File: src/rtl/risc_pkg.sv
// Shared sequencer types and default vectors for the PC sequencer and related blocks.
package risc_pkg;

  typedef enum logic [1:0] {
    RUN    = 2'd0,
    ISR    = 2'd1,
    HALTED = 2'd2
  } seq_state_t;

  localparam int unsigned DEF_INC     = 4;
  localparam logic [31:0] DEF_RST_VEC = 32'h0000_0000;
  localparam logic [31:0] DEF_INT_VEC = 32'h0000_0100;

endpackage

File: src/rtl/ret_stack.sv
// Circular return-address LIFO; pushing when full silently overwrites the oldest entry.
module ret_stack #(
  parameter int AW    = 32,
  parameter int DEPTH = 8
) (
  input  logic                       clk,
  input  logic                       rst,
  input  logic                       push,
  input  logic                       pop,
  input  logic [AW-1:0]              push_data,
  output logic [AW-1:0]              pop_data,
  output logic                       full,
  output logic                       empty,
  output logic [$clog2(DEPTH+1)-1:0] depth
);

  localparam int PW = $clog2(DEPTH);
  localparam int DW = $clog2(DEPTH+1);

  logic [AW-1:0] mem [DEPTH];
  logic [PW-1:0] top_reg;
  logic [PW-1:0] rd_ptr;
  logic [DW-1:0] cnt_reg;

  // top_reg is the next free slot, so the newest entry sits one below it
  assign rd_ptr   = top_reg - PW'(1);
  assign pop_data = mem[rd_ptr];
  assign full     = (cnt_reg == DW'(DEPTH));
  assign empty    = (cnt_reg == '0);
  assign depth    = cnt_reg;

  always_ff @(posedge clk) begin
    if (push) begin
      mem[top_reg] <= push_data;
    end
  end

  always_ff @(posedge clk) begin
    if (rst) begin
      top_reg <= '0;
      cnt_reg <= '0;
    end else if (push) begin
      top_reg <= top_reg + PW'(1);
      if (!full) begin
        cnt_reg <= cnt_reg + DW'(1);
      end
    end else if (pop && !empty) begin
      top_reg <= rd_ptr;
      cnt_reg <= cnt_reg - DW'(1);
    end
  end

endmodule

File: src/rtl/pc_sequencer.sv
// Program-counter sequencer: branches, call/return stack, single-level interrupt and halt.
module pc_sequencer
  import risc_pkg::*;
#(
  parameter int            AW      = 32,
  parameter int            DEPTH   = 8,
  parameter int            INC     = DEF_INC,
  parameter logic [AW-1:0] RST_VEC = AW'(DEF_RST_VEC),
  parameter logic [AW-1:0] INT_VEC = AW'(DEF_INT_VEC)
) (
  input  logic                       clk,
  input  logic                       rst,
  input  logic                       upd_pc,
  input  logic                       br_taken,
  input  logic [AW-1:0]              br_target,
  input  logic                       call,
  input  logic                       ret,
  input  logic                       int_req,
  input  logic                       iret,
  input  logic                       halt,
  output logic [AW-1:0]              pc,
  output logic [AW-1:0]              npc,
  output logic                       int_ack,
  output logic                       in_isr,
  output logic                       stk_ovf,
  output logic                       stk_unf,
  output logic [$clog2(DEPTH+1)-1:0] depth
);

  seq_state_t    state_reg, state_next;
  logic [AW-1:0] pc_reg, pc_next;
  logic [AW-1:0] epc_reg, epc_next;
  logic          ack_reg, ack_next;
  logic          ovf_reg, ovf_next;
  logic          unf_reg, unf_next;

  logic          stk_push, stk_pop;
  logic [AW-1:0] stk_data;
  logic          stk_full, stk_empty;

  ret_stack #(
    .AW    (AW),
    .DEPTH (DEPTH)
  ) u_ret_stack (
    .clk       (clk),
    .rst       (rst),
    .push      (stk_push),
    .pop       (stk_pop),
    .push_data (npc),
    .pop_data  (stk_data),
    .full      (stk_full),
    .empty     (stk_empty),
    .depth     (depth)
  );

  assign npc     = pc_reg + AW'(INC);
  assign pc      = pc_reg;
  assign int_ack = ack_reg;
  assign in_isr  = (state_reg == ISR);
  assign stk_ovf = ovf_reg;
  assign stk_unf = unf_reg;

  always_comb begin
    state_next = state_reg;
    pc_next    = pc_reg;
    epc_next   = epc_reg;
    ack_next   = 1'b0;
    ovf_next   = ovf_reg;
    unf_next   = unf_reg;
    stk_push   = 1'b0;
    stk_pop    = 1'b0;

    if (state_reg == HALTED) begin
      // Wake does not need upd_pc; the halted instruction is treated as retired
      if (int_req) begin
        epc_next   = npc;
        pc_next    = INT_VEC;
        state_next = ISR;
        ack_next   = 1'b1;
      end
    end else if (upd_pc) begin
      if (state_reg == RUN && int_req) begin
        epc_next   = pc_reg;
        pc_next    = INT_VEC;
        state_next = ISR;
        ack_next   = 1'b1;
      end else if (iret && state_reg == ISR) begin
        pc_next    = epc_reg;
        state_next = RUN;
      end else if (ret) begin
        if (stk_empty) begin
          pc_next  = npc;
          unf_next = 1'b1;
        end else begin
          stk_pop = 1'b1;
          pc_next = stk_data;
        end
      end else if (call) begin
        stk_push = 1'b1;
        pc_next  = br_target;
        if (stk_full) begin
          ovf_next = 1'b1;
        end
      end else if (br_taken) begin
        pc_next = br_target;
      end else if (halt) begin
        state_next = HALTED;
      end else begin
        pc_next = npc;
      end
    end
  end

  always_ff @(posedge clk) begin
    if (rst) begin
      state_reg <= RUN;
      pc_reg    <= RST_VEC;
      epc_reg   <= '0;
      ack_reg   <= 1'b0;
      ovf_reg   <= 1'b0;
      unf_reg   <= 1'b0;
    end else begin
      state_reg <= state_next;
      pc_reg    <= pc_next;
      epc_reg   <= epc_next;
      ack_reg   <= ack_next;
      ovf_reg   <= ovf_next;
      unf_reg   <= unf_next;
    end
  end

endmodule

File: config.mk
export PLATFORM = asap7
export DESIGN_NAME = pc_sequencer
export DESIGN_NICKNAME = d
export VERILOG_FILES = /design/src/rtl/risc_pkg.sv /design/src/rtl/ret_stack.sv /design/src/rtl/pc_sequencer.sv
export SDC_FILE = /design/constraint.sdc
export NUM_CORES = 1
export LEC_CHECK = 0
export BUFFER_PORTS_ARGS = -buffer_cell BUFx2_ASAP7_75t_R
export CORE_MARGIN = 0.5
export CORE_UTILIZATION = 38
export CORNER = WC
export DETAILED_ROUTE_END_ITERATION = 8
export PLACE_DENSITY = 0.61
export SETUP_SLACK_MARGIN = 20.0
export SYNTH_ARGS = -nofsm -noshare
export SYNTH_HDL_FRONTEND = slang
export SYNTH_SLANG_ARGS = --single-unit
File: constraint.sdc
# times in ps, capacitances in fF
create_clock -name clk -period 500 [get_ports clk]
set_clock_uncertainty 10 [all_clocks]
set_input_delay 0 -clock clk [delete_from_list [all_inputs] [get_ports clk]]
set_output_delay 0 -clock clk [all_outputs]
set_load 10 [all_outputs]
==> reports/results.tsv, run 1 <==
stage	metric	value	unit
status	status	finished with violations	
status	violations	setup timing	
setup_path	worstPathRequired	490	ps
placement	dp.final_hpwl	4608	µm
global_routing	overflow	0	
clocking	clock_latency	133	ps
routing	top_layer	M5	
setup_path	r2r_slack	-72	ps
floorplanning	ios	113	
setup_path	worstSetupStartpointType	flip-flop	
floorplanning	initial_core_util	0.3826	
synthesis	ys_warn_count	1	
setup_path	worst_r2r_path_depth	10	
floorplanning	die-area	700.4	µm²
synthesis	synth_comb_area_leader	compound AO/OA/AOI/OAI gates	
sta	final.setup.worst_slack	-109.9	ps
job	maxCapViolCount	0	
pwr	ir_worst_vdd	0.002521	V
floorplanning	fp-row-count	94	
pwr	p_leak	5120	nW
routing	via_per_inst	7.845	
clocking	cts_buffers	20	
sta	max_freq	1640	MHz
placement	pre_cts_ws	-31.81	ps
placement	place_congestion	0.5929	
routing	wl_m4	946	µm
cells_and_area	layout_commonest_cell	DFFHQNx1	
synthesis	synth-compound-area-share	0.2730	
cells_and_area	utilization	0.4821	
sta	tightest_slew	191.6	ps
setup_path	critical_path_class	flip-flop to output port	
synthesis	syn_area_per_cell	0.1242	µm²
synthesis	ys_seq_area_frac	0.3928	
cells_and_area	design_area	310.6	µm²
clocking	htreeDepth	1	
clocking	cts_buffer_depth	3	
synthesis	synthAdderAreaFrac	0.0008283	
floorplanning	coreArea	644.1	µm²
sta	maxSlewViolCount	0	
floorplanning	die_x	26.47	µm
synthesis	synth_top_area_share	0.3928	
cells_and_area	layout-drive-gt1-share	0.4536	
pwr	power_density	5436	nW/µm²
cells_and_area	final_cell_mix	DFFHQNx1 (329), BUFx2 (286), AO21x1 (258)	
clocking	cts-root-buf	BUFx8	
synthesis	synthTopCellsByArea	DFFHQNx1 (39%), AO21x1 (9.2%), NAND2x1 (7.6%)	
clocking	clock_sinks	332	
global_routing	grt_usage	0.1193	
hold_path	min_from	rst	
synthesis	syn_area	246.4	µm²
sta	post-route-period-util	1.220	
synthesis	syn_nets	2026	
synthesis	synth-async-reset-ratio	0	
cells_and_area	syn_to_final_growth	26.02	%
sta	finalHoldViolations	0	
sta	rsz0062_at_grt	yes	
cells_and_area	diodes	0	
routing	drcViolationCount	0	
global_routing	grt_pass1_wl	10370	µm
synthesis	synthFlopType	DFFHQNx1	
sta	worst_slew_margin_rel	0.4013	
global_routing	grt_max_degree	35	
routing	vias	20130	
floorplanning	fp.dieH	26.47	µm
routing	drt_iter0_markers	510	
cells_and_area	largest_reg_flops	256	
routing	wire_per_inst	2.836	µm
setup_path	path_max_fanout	5	
placement	placed_cells	2316	
hold_path	worstHoldPathType	input port to flip-flop	
routing	m3_length	3485	µm
placement	postPlaceCellArea	268.5	µm²
hold_path	hold_depth	6	
hold_path	holdPathEnd	pc[7]	
global_routing	grt_pass1_vias	17440	
clocking	cts_tree	done	
routing	wl_m2	2724	µm
synthesis	ys_types	39	
placement	io_buffer_count	112	
clocking	clk_pin_slew	27	ps
routing	detail-route-antenna-nets	0	
routing	routed_wl	7276	µm
sta	hold_slack	5.617	ps
setup_path	reg2reg_from	pc[2]	
synthesis	synth-xor-area-share	0.02153	
setup_path	crit_arrival	600	ps
cells_and_area	nNetsFinal	2360	
synthesis	post-synth-top-area-cell	DFFHQNx1	
cells_and_area	finalNonFillerCells	2566	
sta	setup_violations	248	
setup_path	r2r-end	epc_reg[13]	
synthesis	yosys_register_bits	332	
sta	finalCriticalPeriod	609.9	ps
routing	drt_pass1_iterations	6	
synthesis	synth-simple-area-share	0.2161	
synthesis	syn-instance-count	1984	
setup_path	end_kind	output port	
[Yosys cell counts (2+ instances only)]
master	number
BUFx2	210
OA22x2	4
XNOR2x2	31
AO221x1	29
BUFx3	6
OAI21x1	13
OR4x1	24
OA21x2	114
INVx1	163
AOI22x1	2
AND4x1	4
OA211x2	146
AO21x1	259
AO31x2	2
AOI21x1	22
AND3x1	41
OR2x2	21
AND2x2	114
DFFHQNx1	332
AO33x2	3
NOR2x1	98
OA222x2	2
OR5x1	6
AO22x1	8
OAI22x1	10
OR3x1	74
BUFx6f	4
NAND2x1	215
AOI211x1	8
AO32x1	10
[area by class of cell]
type	instances	area [µm²]
well taps	236	6.882
inverters	164	7.377
clock buffers	32	7.494
clock inverters	2	0.1458
multi-input cells	1271	132.2
flip-flops and latches	332	96.87
repair buffers	529	59.65
fillers	3061	333.6
[per-layer routing]
metal  GRT usage  vias to the layer above
M7             0                        -
M6             0                        0
M5       0.01583                        0
M4       0.03309                      138
M3        0.2420                     1518
M2        0.2890                    11120
M1             -                     7353
[worst max-delay path, stage by stage (launching register included)]
cell      delay [ps]
DFFHQNx2          91
OR5x1            100
OR4x1             73
BUFx2             36
NOR3x1            28
XNOR2x2           76
BUFx6f            34
BUFx12f           28
[cell families after synthesis]
logic type | count (synthesis)
compound gates | 634
simple gates | 600
buf+inv | 384
flops | 332
xor+xnor | 33
fa+ha+maj | 1
[report_power, final]
group	switching, mW	total [mW]	leakage [nW]	internal (mW)
logic	0.212	0.459	3990	0.242
registers	0.0465	0.772	974	0.724
clock network	0.216	0.458	159	0.241
total	0.475	1.69	5120	1.21
[worst max path at each step]
stage                     startpoint                     end  slack, ps  depth (start not counted)
after floorplan                pc[2]                  pc[24]       -153                         10
after global placement        pc[11]  u_ret_stack.mem[2][23]        -31                          8
after detailed placement      pc[11]  u_ret_stack.mem[2][23]        -32                          8
after CTS                      pc[2]                 npc[31]       -119                          6
after global routing           pc[2]                 npc[29]       -127                          7
final                          pc[2]                 npc[29]       -110                          7
[repair_timing]
item,4_1_cts,5_1_grt
hold buffers,90,1
gates cloned,17,5
pin swaps,83,70
endpoints found under the hold margin,51,1
setup endpoints to repair,318,329
gates resized for setup,367,114
setup buffers,72,47
[through the flow]
| stage | power (mW) | TNS, ps |
|---|---|---|
| finish | 1.688 | -9117 |
| global route | 1.725 | -11689 |
| CTS | 1.674 | -7382 |
| detailed placement | 1.184 | -1577 |
| global placement | 1.182 | -1466 |
| floorplan | 1.120 | -9995 |
Note: power is estimated with default switching activity, not from simulation.
==> run 2: changes to the inputs <==
--- a/config.mk
+++ b/config.mk
@@ -10,4 +10,5 @@
 export CORE_UTILIZATION = 38
 export CORNER = WC
+export CTS_CLUSTER_SIZE = 16
 export DETAILED_ROUTE_END_ITERATION = 8
 export PLACE_DENSITY = 0.61
==> constraint.sdc (replaced) <==
# times in ps, capacitances in fF
create_clock -name clk -period 500 [get_ports clk]
set_clock_uncertainty 10 [all_clocks]
set_input_delay 50 -clock clk [delete_from_list [all_inputs] [get_ports clk]]
set_output_delay 50 -clock clk [all_outputs]
set_load 10 [all_outputs]
==> reports/results.tsv, run 2 (synthesis results as in run 1) <==
stage	metric	value	unit	change
cells_and_area	diodes	0		unchanged
sta	tightest_slew	179.0	ps	-12.60 ps
setup_path	cp_slowest_cell	OR5x1		
cells_and_area	finalNonFillerCells	2512		-2.1%
setup_path	crit_top_cell	OR4x1		
global_routing	overflow	0		unchanged
placement	io_buffer_count	112		unchanged
routing	wl_m4	869	µm	-8.1%
floorplanning	die-area	700.4	µm²	unchanged
setup_path	critical_path_class	flip-flop to output port		
pwr	ir_worst_vdd	0.002979	V	+18%
setup_path	crit_path_max_incr_delay	98	ps	about the same
routing	drt_iter0_markers	495		-2.9%
sta	setup_violations	275		+11%
cells_and_area	layout-drive-gt1-share	0.4442		-0.009448
cells_and_area	fillers	3032		-0.95%
cells_and_area	largest_reg_flops	256		unchanged
sta	maxSlewViolCount	0		unchanged
setup_path	worstSetupStartpointType	flip-flop		
setup_path	path_cells	OR5x1 -> OR4x1 -> OR4x1 -> NOR2x1 -> XNOR2x2 -> BUFx6f		
floorplanning	fp-row-count	94		unchanged
status	violations	setup timing		
setup_path	cp_top_family	simple AND/OR/NAND/NOR gates		
clocking	cts-root-buf	BUFx8		
cells_and_area	utilization	0.4778		-0.004323
cells_and_area	layout_commonest_cell	DFFHQNx1		
floorplanning	fp.dieH	26.47	µm	unchanged
global_routing	grt_usage	0.1207		+0.001390
routing	wl_m2	2800	µm	+2.8%
sta	post-route-period-util	1.340		+0.1204
clocking	clk_pin_slew	21	ps	-6 ps
placement	place_congestion	0.5776		-2.6%
routing	wire_per_inst	2.924	µm	+3.1%
clocking	cts_tree	done		
sta	finalCriticalPeriod	670.1	ps	+60.18 ps
cells_and_area	final_cell_mix	DFFHQNx1 (329), AO21x1 (257), BUFx2 (228)		
pwr	power_density	5592	nW/µm²	+2.9%
sta	max_freq	1492	MHz	-9.0%
sta	hold_slack	5.804	ps	+0.1869 ps
routing	drt_pass1_iterations	4		-2
routing	drcViolationCount	0		unchanged
floorplanning	ios	113		unchanged
setup_path	path_max_fanout	5		unchanged
floorplanning	initial_core_util	0.3826		unchanged
routing	vias	19760		-1.8%
sta	rsz0062_at_grt	yes		
sta	final.setup.worst_slack	-170.1	ps	-60.18 ps
cells_and_area	syn_to_final_growth	24.89	%	
cells_and_area	nNetsFinal	2309		-2.2%
clocking	cts_buffer_depth	3		unchanged
routing	m3_length	3568	µm	+2.4%
setup_path	path_buf_inv	1		-2
clocking	cts_buffers	24		+20%
floorplanning	die_x	26.47	µm	unchanged
setup_path	worstPathRequired	440	ps	-50 ps
setup_path	end_kind	output port		
routing	routed_wl	7344	µm	+0.93%
sta	finalHoldViolations	0		unchanged
placement	placed_cells	2313		-0.13%
setup_path	crit_arrival	610	ps	+10 ps
clocking	htreeDepth	1		unchanged
floorplanning	coreArea	644.1	µm²	unchanged
job	maxCapViolCount	0		unchanged
routing	via_per_inst	7.868		+0.29%
placement	dp.final_hpwl	4622	µm	+0.30%
hold_path	worstHoldPathType	input port to flip-flop		
global_routing	grt_max_degree	33		-5.7%
clocking	clock_sinks	332		unchanged
sta	worst_slew_margin_rel	0.4407		+0.03939
global_routing	grt_pass1_vias	17050		-2.2%
clocking	clock_latency	138	ps	+5 ps
pwr	p_leak	5042	nW	-1.5%
status	status	finished with violations		
global_routing	grt_pass1_wl	10410	µm	+0.41%
routing	detail-route-antenna-nets	0		unchanged
[run 2: report_power, final]
part	internal, mW	switching, mW	leakage, nW
Clock	0.269	0.222	176
Sequential	0.726	0.0460	974
Combinational	0.240	0.213	3890
[run 2: through the flow]
step / area (µm²) / TNS [ps] / setup slack (ps) / power, mW
floorplan: 255.2 / -10528 / -152.8 / 1.120
global placement: 268.9 / -3987 / -48.07 / 1.183
detailed placement: 268.9 / -4239 / -49.97 / 1.186
CTS: 298.5 / -10037 / -176.3 / 1.702
global route: 307.8 / -14994 / -187.3 / 1.759
finish: 307.8 / -12338 / -170.1 / 1.721
[run 2: area by class of cell]
class                   instances  area (µm²)  share of cell area
inverters                     164       7.348             0.02387
clock buffers                  35       8.354             0.02714
well taps                     236       6.882             0.02236
multi-input cells            1270       132.9              0.4318
repair buffers                475       55.43              0.1801
flip-flops and latches        332       96.87              0.3147
[run 2: worst paths after layout]
kind                 start         end  slack (ps)  cells after the start
max reg2reg         pc[12]      pc[27]        -112                     11
min reg2reg     epc_reg[4]  epc_reg[4]          79                      1
min          br_target[26]      pc[26]           6                      5
max                  pc[2]     npc[31]        -170                      6
[run 2: worst register-to-register path: stages, from the launching register on]
cell and delay, ps:
DFFHQNx1 89, OR5x1 84, OR3x2 78, OR4x1 84
OAI21x1 33, BUFx2 35, BUFx3 23, BUFx3 22
BUFx3 22, BUFx3 31, AND3x1 41, OA21x2 31
[run 2: repair_timing]
| action | 4_1_cts | 5_1_grt |
|---|---|---|
| resized for setup | 301 | 133 |
| hold buffers | 20 | 1 |
| endpoints found under the hold margin | 20 | 1 |
| setup endpoints to repair | 314 | 335 |
| pin swaps | 55 | 65 |
| cloned | 24 | 7 |
| setup buffers | 63 | 64 |
[run 2: metal layers]
metal	global-route usage	part of all wire
M5	0.01378	0.014
M6	0	0
M4	0.02858	0.12
M3	0.2507	0.49
M2	0.2915	0.38
M7	0	0
==> run 3: changes to the inputs <==
- ABC_AREA: default -> 1
==> reports/results.tsv, run 3 <==
stage	metric	value	unit	change
cells_and_area	largest_reg_flops	256		unchanged
clocking	cts_buffers	24		unchanged
setup_path	critical_path_class	flip-flop to output port		
routing	vias	18760		-5.1%
cells_and_area	syn_to_final_growth	18.09	%	
floorplanning	coreArea	649.6	µm²	+0.85%
sta	finalHoldViolations	0		unchanged
synthesis	yosysMostFrequentCell	DFFHQNx1		
sta	max_freq	1684	MHz	+13%
clocking	clk_pin_slew	20	ps	about the same
synthesis	post-synth-top-area-cell	DFFHQNx1		
clocking	clock_sinks	332		unchanged
synthesis	synth-compound-area-share	0.3011		+0.02814
routing	drcViolationCount	0		unchanged
synthesis	yosys_register_bits	332		unchanged
setup_path	worstSetupStartpointType	flip-flop		
routing	wire_per_inst	2.732	µm	-6.5%
sta	worst_slew_margin_rel	0.2899		-0.1508
sta	finalCriticalPeriod	593.7	ps	-76.37 ps
synthesis	synth_comb_area_leader	compound AO/OA/AOI/OAI gates		
sta	maxSlewViolCount	0		unchanged
floorplanning	initial_core_util	0.3845		+0.001865
placement	dp.final_hpwl	4643	µm	+0.46%
synthesis	synth_commonest_cells	DFFHQNx1 (332), AO21x1 (307), NOR2x1 (295), INVx1 (173), OAI21x1 (125)		
synthesis	syn_area	249.8	µm²	+1.3%
sta	rsz0062_at_grt	yes		
global_routing	grt_usage	0.1115		-0.009271
synthesis	syn_nets	2030		+0.20%
cells_and_area	finalNonFillerCells	2477		-1.4%
clocking	htreeDepth	1		unchanged
sta	tightest_slew	227.2	ps	+48.27 ps
cells_and_area	final_cell_mix	DFFHQNx1 (330), AO21x1 (300), NOR2x1 (277)		
cells_and_area	diodes	0		unchanged
setup_path	cp_top_family	simple AND/OR/NAND/NOR gates		
floorplanning	fp-row-count	94		unchanged
placement	place_congestion	0.5709		-1.2%
routing	via_per_inst	7.574		-3.7%
routing	routed_wl	6768	µm	-7.8%
synthesis	synth_top_area_share	0.3876		-0.005206
synthesis	synthFlopType	DFFHQNx1		
clocking	clock_latency	136	ps	-3 ps
clocking	cts_buffer_depth	3		unchanged
clocking	cts-root-buf	BUFx8		
setup_path	path_max_fanout	5		unchanged
floorplanning	ios	113		unchanged
pwr	power_density	5974	nW/µm²	+6.8%
sta	setup_violations	37		-87%
sta	post-route-period-util	1.187		-0.1527
cells_and_area	design_area	294.9	µm²	-4.2%
placement	postPlaceCellArea	266.0	µm²	-1.1%
floorplanning	die-area	709.5	µm²	+1.3%
setup_path	worstPathRequired	440	ps	about the same
clocking	cts_tree	done		
cells_and_area	fillers	3195		+5.4%
synthesis	syn-instance-count	1988		+0.20%
sta	setup-tns-final	-1965	ps	+10373 ps
global_routing	grt_pass1_vias	16360		-4.1%
job	maxCapViolCount	0		unchanged
synthesis	synth-simple-area-share	0.2185		+0.002449
setup_path	cp_slowest_cell	DFFHQNx1		
routing	drt_pass1_iterations	6		+2
cells_and_area	layout-drive-gt1-share	0.3329		-0.1113
status	status	finished with violations		
floorplanning	fp.dieH	26.64	µm	+0.64%
synthesis	ys_warn_count	1		unchanged
synthesis	syn_area_per_cell	0.1256	µm²	+1.1%
status	violations	setup timing		
setup_path	crit_path_max_incr_delay	83	ps	-15 ps
sta	final.setup.worst_slack	-93.71	ps	+76.37 ps
synthesis	ys_types	39		unchanged
cells_and_area	nNetsFinal	2274		-1.5%
synthesis	synth-xor-area-share	0.01156		-0.009976
setup_path	path_buf_inv	1		unchanged
pwr	p_leak	4300	nW	-15%
synthesis	synthTopCellsByArea	DFFHQNx1 (39%), AO21x1 (11%), NOR2x1 (10%)		
setup_path	end_kind	output port		
routing	drt_iter0_markers	301		-39%
cells_and_area	layout_commonest_cell	DFFHQNx1		
setup_path	crit_arrival	534	ps	-76 ps
global_routing	grt_pass1_wl	9793	µm	-6.0%
synthesis	synthAdderAreaFrac	0.0008173		-0.00001098
synthesis	ys_seq_area_frac	0.3876		-0.005206
setup_path	path_cells	NOR2x1 -> NAND2x1 -> NOR2x2 -> NAND2x2 -> NOR2x2 -> AO21x2 -> NAND2x2 -> BUFx6f		
routing	detail-route-antenna-nets	0		unchanged
hold_path	worstHoldPathType	input port to flip-flop		
floorplanning	die_x	26.64	µm	+0.64%
pwr	ir_worst_vdd	0.002358	V	-21%
global_routing	grt_max_degree	49		+48%
placement	placed_cells	2318		+0.22%
placement	io_buffer_count	112		unchanged
global_routing	overflow	0		unchanged
synthesis	synth-async-reset-ratio	0		unchanged
-- run 3: cell count changes after synthesis, moves of 23 or more --
cell,delta
AND2x2,-72
AOI21x1,+55
OR4x1,-23
XNOR2x2,-30
OA211x2,-132
BUFx2,-86
AO221x1,-25
OAI21x1,+112
NAND2x1,-111
AO21x1,+48
OR3x1,-23
OA22x2,+49
NOR2x1,+197
-- run 3: logic make-up after synthesis --
| logic type | after synthesis |
|---|---|
| compound gates | 712 |
| xor+xnor | 18 |
| fa+ha+maj | 1 |
| flops | 332 |
| simple gates | 588 |
| buf+inv | 337 |
-- run 3: metal layers --
layer | routed length [µm] | share of wire | global-route usage | vias to the layer above
M2 | 2785 | 0.41 | 0.2916 | 10470
M4 | 754 | 0.11 | 0.02401 | 105
M3 | 3147 | 0.46 | 0.2170 | 1122
M5 | 80 | 0.012 | 0.01034 | 0
M1 | - | - | - | 7069
M6 | 0 | 0 | 0 | 0
M7 | 0 | 0 | 0 | -
-- run 3: timing repair --
action / CTS / global route
resized for setup: 192 / 136
hold buffers: 33 / 1
hold endpoints to repair: 34 / 1
pin swaps: 47 / 30
gates cloned: 2 / 8
setup buffers: 56 / 25
endpoints found under the setup margin: 245 / 251
-- run 3: final cells by class --
| type | instances | area, µm² | share of cell area |
|---|---|---|---|
| Sequential cell | 332 | 96.84 | 0.3283 |
| Multi-Input combinational cell | 1320 | 135.3 | 0.4587 |
| Clock buffer | 34 | 8.238 | 0.02793 |
| Inverter | 190 | 9.462 | 0.03208 |
| Clock inverter | 1 | 0.07290 | 0.0002472 |
| Tap cell | 236 | 6.882 | 0.02333 |
| Timing Repair Buffer | 364 | 38.14 | 0.1293 |
-- run 3: stage by stage --
step	utilization	total power [mW]	worst slack (ps)	hold WS, ps
after CTS	0.4419	1.751	-99.72	1.035
after detailed placement	0.4094	1.251	-4.140	69.22
after global routing	0.4540	1.805	-120.4	1.842
after global placement	0.4094	1.249	1.217	69.18
after floorplan	-	1.171	-81.30	38.14
final	0.4540	1.762	-93.71	5.698
-- run 3: final timing paths --
kind / end / slack [ps] / cells after the start / from
setup reg to reg: u_ret_stack.mem[7][29] / -18 / 12 / pc[7]
setup / recovery: npc[23] / -94 / 8 / pc[7]
hold / removal: pc[24] / 6 / 6 / br_target[24]
hold reg to reg: stk_unf / 70 / 1 / stk_unf
-- run 3: worst register-to-register path, stage by stage, from the launching register on --
cell and delay, ps:
DFFHQNx1 83, NOR2x1 31, NAND2x1 30, NOR2x2 41, NAND2x2 45, NOR2x2 36, NAND2x2 38, NAND2x2 23
NAND2x2 28, BUFx2 36, BUFx6f 24, BUFx3 33, AO21x1 32
-- run 3: report_power, final --
group | switching [mW] | internal [mW] | total (mW) | leakage (nW)
sequential | 0.0484 | 0.749 | 0.798 | 1010
clock | 0.222 | 0.267 | 0.489 | 175
combinational | 0.256 | 0.216 | 0.475 | 3120
total | 0.526 | 1.23 | 1.76 | 4300
